## src/rtl/core_pkg.sv

```systemverilog
// rtl/core_pkg.sv - shared opcodes, bundle layout and state types for the memory stage
package core_pkg;

    localparam logic [5:0]  OP_LOAD       = 6'b010000;
    localparam logic [5:0]  OP_STORE      = 6'b010001;
    localparam logic [31:0] BUBBLE_SLOT   = {3'b111, 29'b0};
    localparam logic [63:0] BUBBLE_BUNDLE = {BUBBLE_SLOT, BUBBLE_SLOT};

    typedef enum logic [1:0] {
        EX_ALU,
        EX_LOAD,
        EX_STORE
    } exec_type;

    typedef enum logic [1:0] {
        IDLE,
        BUSY,
        ERR
    } mem_state_t;

    typedef struct packed {
        logic [31:0] pc;
        logic [63:0] inst;
        logic [31:0] u_tdata;
        logic [31:0] l_tdata;
        logic [4:0]  u_rt;
        logic [4:0]  l_rt;
        logic        u_rt_flag;
        logic        l_rt_flag;
    } bundle_t;

    localparam bundle_t EMPTY_BUNDLE = '{
        pc:        32'h0,
        inst:      BUBBLE_BUNDLE,
        u_tdata:   32'h0,
        l_tdata:   32'h0,
        u_rt:      5'h0,
        l_rt:      5'h0,
        u_rt_flag: 1'b0,
        l_rt_flag: 1'b0
    };

    // Only the upper slot may carry a memory op; exec flags loads, stores are decoded here.
    function automatic exec_type decode_exec(input logic is_load, input logic [5:0] upper_op);
        exec_type t;
        t = EX_ALU;
        if (is_load) begin
            t = EX_LOAD;
        end else if (upper_op == OP_STORE) begin
            t = EX_STORE;
        end
        return t;
    endfunction

endpackage

```

## src/rtl/mem_access.sv

```systemverilog
// rtl/mem_access.sv - memory stage: one outstanding data access per bundle, pass-through otherwise
module mem_access
    import core_pkg::*;
#(
    parameter int ADDR_W  = 20,
    parameter int TIMEOUT = 255
) (
    input  logic              clk,
    input  logic              rstn,
    input  logic              ex_to_mem_ready,
    input  logic [31:0]       pc,
    input  logic [63:0]       inst,
    input  logic [31:0]       u_tdata,
    input  logic [31:0]       l_tdata,
    input  logic [31:0]       u_sdata,
    input  logic [4:0]        u_rt,
    input  logic [4:0]        l_rt,
    input  logic              u_rt_flag,
    input  logic              l_rt_flag,
    output logic              mem_stall,
    output logic              mem_req,
    output logic              mem_we,
    output logic [ADDR_W-1:0] mem_addr,
    output logic [31:0]       mem_wdata,
    input  logic              mem_rvalid,
    input  logic [31:0]       mem_rdata,
    output logic              mem_err,
    output logic [31:0]       pc_to_the_next,
    output logic [63:0]       inst_to_the_next,
    output logic [31:0]       u_tdata_to_the_next,
    output logic [31:0]       l_tdata_to_the_next,
    output logic [4:0]        u_rt_to_the_next,
    output logic [4:0]        l_rt_to_the_next,
    output logic              u_rt_flag_to_the_next,
    output logic              l_rt_flag_to_the_next
);

    localparam int              CNT_W    = $clog2(TIMEOUT + 1);
    localparam logic [CNT_W-1:0] CNT_LAST = CNT_W'(TIMEOUT - 1);

    mem_state_t        r_state;
    mem_state_t        w_next_state;
    bundle_t           r_out;
    bundle_t           r_hold;
    bundle_t           w_in;
    bundle_t           w_done;
    exec_type          w_exec_type;
    logic              w_mem_op;
    logic              w_timeout;
    logic              r_mem_req;
    logic              r_mem_we;
    logic              r_mem_err;
    logic [ADDR_W-1:0] r_mem_addr;
    logic [31:0]       r_mem_wdata;
    logic [CNT_W-1:0]  r_cnt;

    assign w_in = '{
        pc:        pc,
        inst:      inst,
        u_tdata:   u_tdata,
        l_tdata:   l_tdata,
        u_rt:      u_rt,
        l_rt:      l_rt,
        u_rt_flag: u_rt_flag,
        l_rt_flag: l_rt_flag
    };

    assign w_exec_type = decode_exec(ex_to_mem_ready, inst[63:58]);
    assign w_mem_op    = (w_exec_type != EX_ALU);
    assign w_timeout   = (r_cnt == CNT_LAST);

    // A completed load replaces the upper result; a store writes no register.
    always_comb begin
        w_done = r_hold;
        if (r_mem_we) begin
            w_done.u_rt_flag = 1'b0;
        end else begin
            w_done.u_tdata = mem_rdata;
        end
    end

    always_ff @(posedge clk or negedge rstn) begin
        if (!rstn) begin
            r_state <= IDLE;
        end else begin
            r_state <= w_next_state;
        end
    end

    always_comb begin
        w_next_state = r_state;
        case (r_state)
            IDLE: if (w_mem_op) w_next_state = BUSY;
            BUSY: begin
                if (mem_rvalid) begin
                    w_next_state = IDLE;
                end else if (w_timeout) begin
                    w_next_state = ERR;
                end
            end
            ERR:     w_next_state = ERR;
            default: w_next_state = IDLE;
        endcase
    end

    // The interlock must assert in the same cycle a memory op is presented.
    always_comb begin
        mem_stall = 1'b0;
        case (r_state)
            IDLE:    mem_stall = w_mem_op;
            BUSY:    mem_stall = ~mem_rvalid;
            ERR:     mem_stall = 1'b1;
            default: mem_stall = 1'b0;
        endcase
    end

    always_ff @(posedge clk or negedge rstn) begin
        if (!rstn) begin
            r_out       <= EMPTY_BUNDLE;
            r_hold      <= EMPTY_BUNDLE;
            r_mem_req   <= 1'b0;
            r_mem_we    <= 1'b0;
            r_mem_err   <= 1'b0;
            r_mem_addr  <= '0;
            r_mem_wdata <= 32'h0;
            r_cnt       <= '0;
        end else begin
            case (r_state)
                IDLE: begin
                    if (w_mem_op) begin
                        r_hold      <= w_in;
                        r_mem_req   <= 1'b1;
                        r_mem_we    <= (w_exec_type == EX_STORE);
                        r_mem_addr  <= u_tdata[ADDR_W-1:0];
                        r_mem_wdata <= u_sdata;
                        r_cnt       <= '0;
                        r_out       <= EMPTY_BUNDLE;
                    end else begin
                        r_out <= w_in;
                    end
                end
                BUSY: begin
                    if (mem_rvalid) begin
                        r_out     <= w_done;
                        r_mem_req <= 1'b0;
                        r_cnt     <= '0;
                    end else begin
                        r_out <= EMPTY_BUNDLE;
                        if (w_timeout) begin
                            r_mem_err <= 1'b1;
                            r_mem_req <= 1'b0;
                        end else begin
                            r_cnt <= r_cnt + 1'b1;
                        end
                    end
                end
                default: begin
                    r_out <= EMPTY_BUNDLE;
                end
            endcase
        end
    end

    assign mem_req               = r_mem_req;
    assign mem_we                = r_mem_we;
    assign mem_addr              = r_mem_addr;
    assign mem_wdata             = r_mem_wdata;
    assign mem_err               = r_mem_err;
    assign pc_to_the_next        = r_out.pc;
    assign inst_to_the_next      = r_out.inst;
    assign u_tdata_to_the_next   = r_out.u_tdata;
    assign l_tdata_to_the_next   = r_out.l_tdata;
    assign u_rt_to_the_next      = r_out.u_rt;
    assign l_rt_to_the_next      = r_out.l_rt;
    assign u_rt_flag_to_the_next = r_out.u_rt_flag;
    assign l_rt_flag_to_the_next = r_out.l_rt_flag;

endmodule
```

## config.mk

```make
export PLATFORM = ihp-sg13g2
export DESIGN_NAME = mem_access
export DESIGN_NICKNAME = d
export VERILOG_FILES = /design/src/rtl/core_pkg.sv /design/src/rtl/mem_access.sv
export SDC_FILE = /design/constraint.sdc
export NUM_CORES = 1
export LEC_CHECK = 0
export ABC_AREA = 1
export BUFFER_PORTS_ARGS = -buffer_cell sg13g2_buf_4
export CORE_UTILIZATION = 45
export CTS_CLUSTER_DIAMETER = 30
export CTS_CLUSTER_SIZE = 8
export DETAILED_ROUTE_END_ITERATION = 10
export PLACE_DENSITY = 0.71
export SETUP_SLACK_MARGIN = 0.3
export SLEW_MARGIN = 15
export SYNTH_ARGS = -nofsm -noshare
export SYNTH_HDL_FRONTEND = slang
export SYNTH_SLANG_ARGS = --single-unit
```

## constraint.sdc

```tcl
create_clock -name clk -period 2.5 [get_ports clk]
set_input_delay 0.25 -clock clk [delete_from_list [all_inputs] [get_ports clk]]
set_output_delay 0.25 -clock clk [all_outputs]
set_load 0.005 [all_outputs]
```

# Word level (Yosys, flattened, before mapping)
# Cells that the tools add are included.
[totals] ff_bits=409 in_bits=240 out_inout_bits=228
[op_classes] n_addsub=1 eq_ne=8 mux=20 bitwise=1 reduce_logical=8
[ops] op="172-bit two-way mux" count=2
[ops] op="172-bit one-hot mux with 2 select lines" count=1
[ops] op="32-bit two-way mux" count=1
[ops] op="8-bit two-way mux" count=3
[ops] op="8-bit one-hot mux with 2 select lines" count=1
[ops] op="2-bit two-way mux" count=5
[ops] op="3-bit AND reduction" count=3
[ops] op="8-bit by 1-bit adder with 8-bit output (second input constant)" count=1
[ops] op="8-bit equality test (second input constant)" count=1
[ops] op="6-bit by 5-bit equality test with 1-bit output (second input constant)" count=1
[ops] op="3-bit inequality test (second input constant)" count=2
[ops] op="2-bit one-hot mux with 3 select lines" count=1
[ops] op="2-bit equality test (second input constant)" count=2
[ops] op="1-bit two-way mux" count=4
[ops] op="2-bit AND reduction" count=2
[ops] op="2-bit nonzero test" count=2
[ops] op="1-bit one-hot mux with 3 select lines" count=1
[ops] op="2-bit by 1-bit equality test with 1-bit output (second input constant)" count=1
[ops] op="2-bit logical NOT" count=1
[ops] op="2-bit inequality test (second input constant)" count=1
[ops] op="1-bit one-hot mux with 2 select lines" count=1
[ops] op="1-bit NOT" count=1

# Depth between registers and ports, before layout
# Gate-level depths: netlist (run 1).
[depth] depth_word=6 mapped_depth=11

# Worst setup path after synthesis (run 1)
# OpenSTA, ideal clock, no wires.
[synth_path] path_type="input port to output port" startpoint="in inst[61]" endpoint="out mem_stall" t_arrival_ns=0.879 t_required_ns=2.250 path_slack_ns=1.371 path_stages=11 path_buffers=4 cell_sequence="inv_2 > nand2_2 > nor2_2 > nand2_2 > nand2_2 > nand2_2 > buf_4 > buf_16 > buf_16 > buf_16 > nand2_1"
[synth_via] elab_chain_cells=5
[synth_lines] element="start: declaration" line="mem_access.sv:12" rtl="input logic [63:0] inst,"
[synth_lines] element="6-bit by 5-bit equality test with 1-bit output" line="core_pkg.sv:49" rtl="end else if (upper_op == OP_STORE) begin"
[synth_lines] element="2-bit two-way mux" line="core_pkg.sv:49"
[synth_lines] element="2-bit two-way mux" line="core_pkg.sv:47" rtl="if (is_load) begin"
[synth_lines] element="2-bit nonzero test" line="mem_access.sv:69" rtl="assign w_mem_op = (w_exec_type != EX_ALU);"
[synth_lines] element="1-bit one-hot mux with 3 select lines" line="mem_access.sv:109" rtl="case (r_state)"
[synth_lines] element="end: declaration" line="mem_access.sv:20" rtl="output logic mem_stall,"
# Every way passes these cells.

# Worst setup path after layout (run 1)
# Same ends and word-level chain as after synthesis.

==> impl_metrics.env, run 1 <==
export IMPL_cp_arrival_ps=1400
export IMPL_setup_viol=0
export IMPL_drt_wirelength_per_cell_um=29.38
export IMPL_endpoint_kind="output port"
export IMPL_area_growth_pct=45.40
export IMPL_ant_nets=0
export IMPL_status="finished with violations"
export IMPL_cts_max_level=4
export IMPL_syn_mean_instance_area_um2=19.06
export IMPL_synth_cells=1539
export IMPL_skew_ps=7.606
export IMPL_final_cells=2336
export IMPL_worst_slew_margin_rel_pct=89.93
export IMPL_synth_cell_type_count=24
export IMPL_leakagePower_nw=1844
export IMPL_clkSinkCount=389
export IMPL_final_cell_mix="buf_4, dfrbpq_1, o21ai_1, nand2_1, inv_1"
export IMPL_grt_pass1_wl_um=101300
export IMPL_diodes=0
export IMPL_drv_slew=0
export IMPL_synth_seq_area_share_pct=64.98
export IMPL_io_pins=468
export IMPL_syn_num_nets=1779
export IMPL_vias=12970
export IMPL_final_common_cell="buf_4"
export IMPL_drc=0
export IMPL_nWellTaps=0
export IMPL_die_h_um=290.3
export IMPL_power_density_nw_per_um2=647.9
export IMPL_rsz0062_at_grt="no"
export IMPL_grt_usage_pct=10.35
export IMPL_drv_fanout=1
export IMPL_ys_ff_latch=389
export IMPL_syn_area_um2=29330
export IMPL_cts_clk_slew_worst_paths_ps=20
export IMPL_finalHoldViolCount=0
export IMPL_fmax_mhz=607.1
export IMPL_wl_um=68630
export IMPL_drt_first_pass_iters=5
export IMPL_antenna_found_initial=1
export IMPL_cts_buffer_depth=3
export IMPL_vdd_ir_drop_max_mv=9.273
export IMPL_die_area_um2=84270
export IMPL_core_um2=64550
export IMPL_cap_violations=0
export IMPL_setup_tns_ps=0
export IMPL_critPathMaxFanout=8
export IMPL_grt_max_degree=17
export IMPL_clkLatencyLatePin_ps=410
export IMPL_cts_buffers=113
export IMPL_first_global_vias=13700
export IMPL_critPathLaunchType="input port"
export IMPL_post_cts_resized=0
export IMPL_place_inst=2095
export IMPL_min_path_type="input port to register"
export IMPL_die_w_um=290.3
export IMPL_finalCritPeriodShare_pct=65.88
export IMPL_ys_warn_count=1
export IMPL_hpwlAfterDp_um=52350
export IMPL_rows=67
export IMPL_worst_slew_pin_transition_ps=252.6
export IMPL_overflow=0
export IMPL_cts_root_buf="buf_8"
export IMPL_cp_required_ps=2250
export IMPL_final_nets=2505
export IMPL_fin_crit_ps=1647
export IMPL_path_class="input port to output port"
export IMPL_tritoncts="built"
export IMPL_violations="fanout limit"
export IMPL_cts_setup_buffers=0
export IMPL_viasPerCell=5.551
export IMPL_drtIter0Drc=660
export IMPL_layout_drive_gt1_share_pct=28.42
export IMPL_port_buffers=467
export IMPL_gp_congestion=0.5870
export IMPL_start_util_pct=45.43
-- what timing repair did --
item	in CTS	in global routing
hold endpoints to repair	35	32
endpoints found under the setup margin	0	0
hold buffers	25	30
-- worst paths after layout --
| check | from | to | slack [ps] | cells after the start |
|---|---|---|---|---|
| worst max-delay path | inst[61] | mem_stall | 850 | 11 |
| worst min-delay path | pc[5] | pc_to_the_next[5] | 30 | 3 |
| worst max register to register | r_state[0] | inst_to_the_next[1] | 990 | 9 |
| worst min register to register | r_hold[106] | inst_to_the_next[30] | 280 | 2 |
| max in group asynchronous | rstn | inst_to_the_next[40] | 1620 | 5 |
| min in group asynchronous | rstn | inst_to_the_next[20] | 170 | 2 |
-- state kept, by name (all words and copies together) (netlist names) --
register,flops
u_rt_to_the_next,5
l_rt_to_the_next,5
l_tdata_to_the_next,32
mem_req,1
inst_to_the_next,64
pc_to_the_next,32
mem_err,1
u_tdata_to_the_next,32
u_rt_flag_to_the_next,1
r_hold,172
l_rt_flag_to_the_next,1
r_cnt,8
mem_wdata,32
mem_we,1
r_state,2
-- cell type report --
cell class | instances | area [um2]
inverter | 184 | 1012
fill | 2750 | 21910
sequential | 389 | 19060
clock inverter | 55 | 364.7
timing repair buffer | 721 | 9179
clock buffer | 131 | 5528
multi-input combinational | 856 | 7501
-- cells by family after synthesis --
| kind of cell | count (synthesis) | share of synthesized area [%] |
|---|---|---|
| AOI/OAI and AO/OA | 391 | 12.11 |
| muxes | 32 | 1.980 |
| and+or+nand+nor | 433 | 11.49 |
| buffers and inverters | 294 | 9.447 |
| DFF | 389 | 64.98 |
-- where the power goes --
part / internal (mW) / total, mW / switching [mW]
logic: 2.59 / 5.06 / 2.46
registers: 12.0 / 12.8 / 0.838
clock network: 7.12 / 9.73 / 2.60
total: 21.7 / 27.6 / 5.91
-- routing by layer --
layer	global-route usage (%)	wire (um)	vias up
Metal1	-	-	6742
Metal2	22.98	33490	6045
Metal3	18.69	34300	180
Metal4	0.03048	847	0
Metal5	0	0	-
-- synthesized netlist by cell type (all sizes together) --
cell type	n	area, um2
dfrbpq	389	19060
o21ai	383	3475
nand2	340	2497
inv	184	1012
buf	110	1758
nand2b	69	631.4
mux2	32	580.6
nor2	11	94.35
a21oi	7	63.50
nand3	4	36.29
nand3b	3	38.10
nor3	2	32.66
or2	2	18.14
a21o	1	12.70
nor2b	1	9.072
or3	1	12.70
-- critical path, cell delays in order --
cell and delay, ps:
dlygate4sd3_1 360, buf_4 80, inv_2 30, nand2_2 50, nor2_2 50, nand2_2 70, nand2_2 40, nand2_2 150
buf_4 160, nand2_1 60, buf_4 100
-- per-stage QoR --
step	utilization, %	cell area (um2)	setup WS [ps]	hold WS (ps)	total power [mW]
floorplan	-	29330	1371	265.3	15.34
global placement	55.54	35850	937.3	276.2	17.64
detailed placement	55.54	35850	879.7	276.2	17.77
CTS	65.30	42150	788.3	0.1720	27.62
global route	66.06	42640	711.2	0.4262	28.66
finish	66.06	42640	852.9	34.26	27.63
No activity file was read; power rests on OpenSTA's default activity.
==> inputs of run 2 (changes only) <==
--- a/config.mk
+++ b/config.mk
@@ -11,7 +11,7 @@
 export CTS_CLUSTER_DIAMETER = 30
 export CTS_CLUSTER_SIZE = 8
 export DETAILED_ROUTE_END_ITERATION = 10
-export PLACE_DENSITY = 0.71
+export PLACE_DENSITY = 0.74
 export SETUP_SLACK_MARGIN = 0.3
 export SLEW_MARGIN = 15
 export SYNTH_ARGS = -nofsm -noshare
==> constraint.sdc (replaced) <==
create_clock -name clk -period 1.5 [get_ports clk]
set_input_delay 0.15 -clock clk [delete_from_list [all_inputs] [get_ports clk]]
set_output_delay 0.15 -clock clk [all_outputs]
set_load 0.005 [all_outputs]
==> run 2 against run 1 <==
Effect of this change: cell area is 11% higher; flip-flop and latch count stayed put; critical path depth is 2 lower; utilization is 7.3 points higher; clock skew is 3.9 ps higher; total power is 81% higher; the run still ends with fanout limit unresolved; critical path type is now register to register.
==> impl_metrics.env, run 2 (synthesis gave the netlist of run 1 again) <==
export IMPL_critPathLaunchType="register"
export IMPL_setup_viol=0
export IMPL_fmax_mhz=814.8
export IMPL_final_area_um2=47340
export IMPL_power_density_nw_per_um2=1054
export IMPL_clockPowerShare_pct=35.5
export IMPL_status="finished with violations"
export IMPL_cts_buffers=113
export IMPL_final_nets=2723
export IMPL_use_metal3_pct=19.87
export IMPL_drv_slew=0
export IMPL_grt_usage_pct=13.08
export IMPL_endpoint_kind="register"
export IMPL_tritoncts="built"
export IMPL_max_flop_register="r_hold"
export IMPL_ant_nets=0
export IMPL_final_cell_mix="buf_4, dfrbpq_1, o21ai_1, nand2_1, dlygate4sd3_1"
export IMPL_final_core_util_pct=73.34
export IMPL_die_h_um=290.3
export IMPL_io_pins=468
export IMPL_path_class="register to register"
export IMPL_overflow=0
export IMPL_drtIter0Drc=1136
export IMPL_power_internal_mw=38.51
export IMPL_slowest_delay_ps=200
export IMPL_first_global_vias=15340
export IMPL_final_common_cell="buf_4"
export IMPL_start_util_pct=45.43
export IMPL_busiest_layer="Metal2"
export IMPL_antenna_found_initial=0
export IMPL_slowest_stage="dfrbpq_2"
export IMPL_viasPerCell=6.038
export IMPL_fin_ws_ps=272.7
export IMPL_rows=67
export IMPL_drt_first_pass_iters=6
export IMPL_cts_clk_slew_worst_paths_ps=20
export IMPL_wl_um=89530
export IMPL_startpoint="r_state[1]"
export IMPL_die_w_um=290.3
export IMPL_nWellTaps=0
export IMPL_p_comb_share_pct=21.2
export IMPL_largest_reg_flops=172
export IMPL_finalHoldViolCount=0
export IMPL_cap_violations=0
export IMPL_multi_input_area_um2=7517
export IMPL_vias=15430
export IMPL_die_area_um2=84270
export IMPL_switching_share_pct=22.80
export IMPL_gr_usage_metal2_pct=32.90
export IMPL_power_frac_seq_pct=43.4
export IMPL_vdd_ir_drop_max_mv=16.10
export IMPL_min_path_type="input port to register"
export IMPL_core_um2=64550
export IMPL_cp_required_ps=1750
export IMPL_fillCellCount=2218
export IMPL_drt_wirelength_per_cell_um=35.03
export IMPL_worst_slew_margin_rel_pct=89.20
export IMPL_drc=0
export IMPL_setup_tns_ps=0
export IMPL_area_growth_pct=61.41
export IMPL_clkSinkCount=389
export IMPL_finalCritPeriodShare_pct=81.82
export IMPL_regArea_um2=19060
export IMPL_path_cells="nor2_2 -> buf_1 -> buf_2 -> nand3_1 -> buf_4 -> buf_16 -> buf_16 -> buf_4 -> o21ai_1"
export IMPL_drv_fanout=1
export IMPL_grt_use_metal4_pct=0.8382
export IMPL_leakagePower_nw=1709
export IMPL_hpwlAfterDp_um=52950
export IMPL_place_ws_ps=116.3
export IMPL_diodes=0
export IMPL_layout_drive_gt1_share_pct=30.48
export IMPL_hold_ws_ps=31.66
export IMPL_min_from="ex_to_mem_ready"
export IMPL_clkLatencyLatePin_ps=420
export IMPL_violations="fanout limit"
export IMPL_grt_pass1_wl_um=125800
export IMPL_critPathBufInv=6
export IMPL_fin_crit_ps=1227
export IMPL_postPlaceCellArea_um2=36370
export IMPL_cts_root_buf="buf_8"
export IMPL_gp_congestion=0.6077
export IMPL_switchingPower_mw=11.38
export IMPL_worst_slew_pin_transition_ps=270.9
export IMPL_skew_ps=11.52
export IMPL_critPathMaxFanout=8
export IMPL_rsz0062_at_grt="yes"
export IMPL_port_buffers=467
export IMPL_critPathTopFamily="buffers and inverters"
export IMPL_reg2reg_from="r_state[1]"
export IMPL_cts_max_level=4
export IMPL_grt_max_degree=17
export IMPL_cts_buffer_depth=3
export IMPL_cp_arrival_ps=1480
[run 2: changes by cell type in the layout (fill, tap and decap cells not counted), moves of 17 or more]
cell / delta
buf_1: -56
buf_8: +27
dlygate4sd3_1: +172
buf_2: +28
buf_4: +39
inv_2: -17
buf_16: +18
[run 2: what timing repair did]
| action | 4_1_cts | 5_1_grt |
|---|---|---|
| hold buffers | 226 | 1 |
| hold endpoints to repair | 376 | 1 |
| setup buffers | 8 | 6 |
| gates resized for setup | 30 | 112 |
| setup endpoints to repair | 87 | 202 |
| pin swaps | 3 | 29 |
[run 2: stage by stage]
stage	cells	total power, mW
after detailed placement	2127	29.97
final	2556	49.89
after floorplan	1539	25.57
after global routing	2556	51.33
after global placement	2124	29.68
after CTS	2549	48.17
[run 2: path summary, 6_finish.rpt]
kind	slack, ps	endpoint	cells after the start
setup / recovery	270	l_tdata_to_the_next[4]	9
hold / removal	30	inst_to_the_next[62]	4
setup reg to reg	270	l_tdata_to_the_next[4]	9
hold reg to reg	280	inst_to_the_next[19]	2
max in group asynchronous	910	r_hold[164]	4
min in group asynchronous	150	pc_to_the_next[5]	2
[run 2: routing by layer]
metal	wire length (um)	part of all wire, %	vias up
Metal1	-	-	7192
Metal2	45380	51	7516
Metal3	38600	43	704
Metal4	5374	6.0	22
Metal5	181	0.20	-
[run 2: power by group through the flow]
stage | registers, mW | clock network (mW) | logic (mW)
after floorplan | 21.0 | 0 | 4.54
after global placement | 21.3 | 0 | 8.33
after detailed placement | 21.4 | 0 | 8.56
after CTS | 21.4 | 17.5 | 9.27
after global routing | 21.9 | 18.2 | 11.3
final | 21.6 | 17.7 | 10.6
[run 2: layout make-up]
class	instances	share of cell area [%]
timing repair buffer	939	28.31
sequential	389	40.26
clock inverter	47	0.7665
inverter	184	2.146
multi-input combinational	856	15.88
clock buffer	141	12.64
[run 2: worst reg2reg max path: stages (launching register included)]
cell      delay (ps)
dfrbpq_2         200
nor2_2            80
buf_1             90
buf_2             80
nand3_1           80
buf_4            110
buf_16            90
buf_16            90
buf_4             90
o21ai_1          160
==> inputs of run 3 (changes only) <==
--- a/config.mk
+++ b/config.mk
@@ -5,7 +5,7 @@
 export SDC_FILE = /design/constraint.sdc
 export NUM_CORES = 1
 export LEC_CHECK = 0
-export ABC_AREA = 1
+export ABC_AREA = 0
 export BUFFER_PORTS_ARGS = -buffer_cell sg13g2_buf_4
 export CORE_UTILIZATION = 45
 export CTS_CLUSTER_DIAMETER = 30
==> constraint.sdc (replaced) <==
create_clock -name clk -period 1.1 [get_ports clk]
set_input_delay 0.11 -clock clk [delete_from_list [all_inputs] [get_ports clk]]
set_output_delay 0.11 -clock clk [all_outputs]
set_load 0.005 [all_outputs]
==> run 3 against run 2 <==
Effect of this change: the flow finishes with violations (fanout limit, setup timing); worst hold slack better by 4.2 ps; register-to-register slack worse by 430 ps; fmax is 2.7% lower; clock power is 31% higher; first-iteration DRC count is 6.9% lower; sequential power is 11% lower; largest cell class unchanged; largest power group is now the clock network.
==> impl_metrics.env, run 3 <==
export IMPL_tritoncts="built"
export IMPL_rrSetupSlack_ps=-160
export IMPL_drt_first_pass_iters=4
export IMPL_cts_buffers=110
export IMPL_first_global_vias=14460
export IMPL_fin_ws_ps=-161.4
export IMPL_grt_pass1_wl_um=116600
export IMPL_r2r_end="u_tdata_to_the_next[0]"
export IMPL_port_buffers=467
export IMPL_reg2reg_from="r_state[1]"
export IMPL_power_density_nw_per_um2=893.3
export IMPL_final_nets=2556
export IMPL_endpoint="u_tdata_to_the_next[0]"
export IMPL_startpoint="r_state[1]"
export IMPL_drc=0
export IMPL_syn_num_nets=1557
export IMPL_cp_required_ps=1370
export IMPL_violations="fanout limit, setup timing"
export IMPL_grt_max_degree=17
export IMPL_final_common_cell="buf_4"
export IMPL_place_ws_ps=-240.9
export IMPL_synth_cell_type_count=31
export IMPL_synth_cells=1317
export IMPL_skew_ps=10.84
export IMPL_yosysMostFrequentCell="dfrbpq_1"
export IMPL_path_class="register to register"
export IMPL_endpoint_kind="register"
export IMPL_ys_warn_count=1
export IMPL_wl_metal3_um=32700
export IMPL_worst_slew_pin_transition_ps=273.0
export IMPL_hold_ws_ps=35.90
export IMPL_finalCritPeriodShare_pct=114.7
export IMPL_drv_slew=0
export IMPL_wl_um=83790
export IMPL_setup_viol=279
export IMPL_gp_congestion=0.6096
export IMPL_route_metal4_wl_um=3947
export IMPL_slowest_stage="dfrbpq_2"
export IMPL_wl_metal2_um=47150
export IMPL_worst_slew_margin_rel_pct=89.11
export IMPL_final_area_um2=49050
export IMPL_critPathLaunchType="register"
export IMPL_r2r_cells=12
export IMPL_synth_top_cell_area_share_pct=66.22
export IMPL_drv_fanout=1
export IMPL_leakagePower_nw=1551
export IMPL_ys_ff_latch=389
export IMPL_grt_usage_pct=12.27
export IMPL_syn_area_um2=28780
export IMPL_start_util_pct=45.68
export IMPL_io_pins=468
export IMPL_largest_reg_flops=172
export IMPL_cts_root_buf="buf_8"
export IMPL_nWellTaps=0
export IMPL_rsz0062_at_grt="yes"
export IMPL_power_mw=43.81
export IMPL_cp_arrival_ps=1530
export IMPL_area_growth_pct=70.43
export IMPL_setup_tns_ps=-10940
export IMPL_ant_nets=0
export IMPL_syn_mean_instance_area_um2=21.85
export IMPL_place_inst=1935
export IMPL_critPathMaxFanout=8
export IMPL_fillCellCount=1932
export IMPL_layout_drive_gt1_share_pct=37.73
export IMPL_rows=66
export IMPL_path_cells="buf_8 -> nor2b_2 -> buf_2 -> buf_1 -> buf_2 -> buf_2 -> buf_2 -> nand2_2 -> buf_16 -> buf_16 -> nor2_2 -> a21o_1"
export IMPL_cts_max_level=4
export IMPL_vias=14020
export IMPL_cp_common_cell="buf_2"
export IMPL_cts_buffer_depth=3
export IMPL_die_w_um=287.9
export IMPL_core_um2=62990
export IMPL_final_cell_mix="buf_4, dfrbpq_1, dlygate4sd3_1, mux2_1, inv_1"
export IMPL_finalHoldViolCount=0
export IMPL_status="finished with violations"
export IMPL_viasPerCell=5.869
export IMPL_synth_top_flop_cell="dfrbpq_1"
export IMPL_postPlaceCellArea_um2=37570
export IMPL_max_flop_register="r_hold"
export IMPL_cts_clk_slew_worst_paths_ps=20
export IMPL_fmax_mhz=792.8
export IMPL_drtIter0Drc=1058
export IMPL_diodes=0
export IMPL_synth_area_leaders="dfrbpq_1, mux2_1, o21ai_1"
export IMPL_ys_top_cells_by_count="dfrbpq_1, mux2_1, inv_1"
export IMPL_antenna_found_initial=0
export IMPL_fin_crit_ps=1261
export IMPL_synth_top_area_cell="dfrbpq_1"
export IMPL_final_cells=2388
export IMPL_vdd_ir_drop_max_mv=14.48
export IMPL_cap_violations=0
export IMPL_synth_seq_area_share_pct=66.22
export IMPL_slowest_delay_ps=190
export IMPL_clkSinkCount=389
export IMPL_final_core_util_pct=77.86
export IMPL_drt_wirelength_per_cell_um=35.09
export IMPL_hpwlAfterDp_um=50930
export IMPL_die_h_um=287.9
export IMPL_clkLatencyLatePin_ps=400
export IMPL_overflow=0
export IMPL_die_area_um2=82870
export IMPL_min_path_type="input port to register"
## run 3: kinds of logic (layout without fill, tap and decap cells)
logic type | count (synthesis) | in the layout | synth area share, %
DFF | 389 | 389 | 66.22
and+or+nand+nor | 243 | 243 | 6.816
muxes | 204 | 204 | 12.86
AOI/OAI and AO/OA | 228 | 228 | 7.723
buffers and inverters | 253 | 1324 | 6.375
## run 3: final cells by class
cell class,count,area (um2),area share (%)
Sequential cell,389,19060,38.87
Inverter,155,845.5,1.724
Clock buffer,140,5741,11.71
Multi-Input combinational cell,675,8156,16.63
Clock inverter,44,321.1,0.6548
Timing Repair Buffer,985,14920,30.42
## run 3: repair_timing
action,in CTS,in global routing
resized for setup,103,96
hold endpoints to repair,377,0
hold buffers,220,0
pin swaps,35,14
setup buffers,30,19
cloned,0,0
setup endpoints to repair,571,614
## run 3: worst min-delay path by stage
stage,from,endpoint,cells after the start
floorplan,inst[29],inst_to_the_next[29],1
global placement,r_hold[8],u_rt_to_the_next[1],2
detailed placement,r_hold[157],pc_to_the_next[17],2
CTS,mem_rdata[19],u_tdata_to_the_next[19],5
global route,rstn,r_hold[41],2
finish,mem_rdata[25],u_tdata_to_the_next[25],5
## run 3: where the power goes
part | internal (mW) | switching (mW)
registers | 19.2 | 0.0104
logic | 0.954 | 0.611
clock network | 16.8 | 6.29
total | 36.9 | 6.91
## run 3: critical path, delay by kind of cell (launching register included)
family | cells | cell delay, ps
DFF | 1 | 190
buffers and inverters | 8 | 620
and+or+nand+nor | 3 | 190
AOI/OAI and AO/OA | 1 | 120
## run 3: metal layers
layer / part of all wire, % / GRT usage [%] / up-vias
Metal1: - / - / 6722
Metal4: 4.7 / 0.7930 / 0
Metal3: 39 / 17.44 / 491
Metal2: 56 / 32.44 / 6803
Metal5: 0 / 0 / -
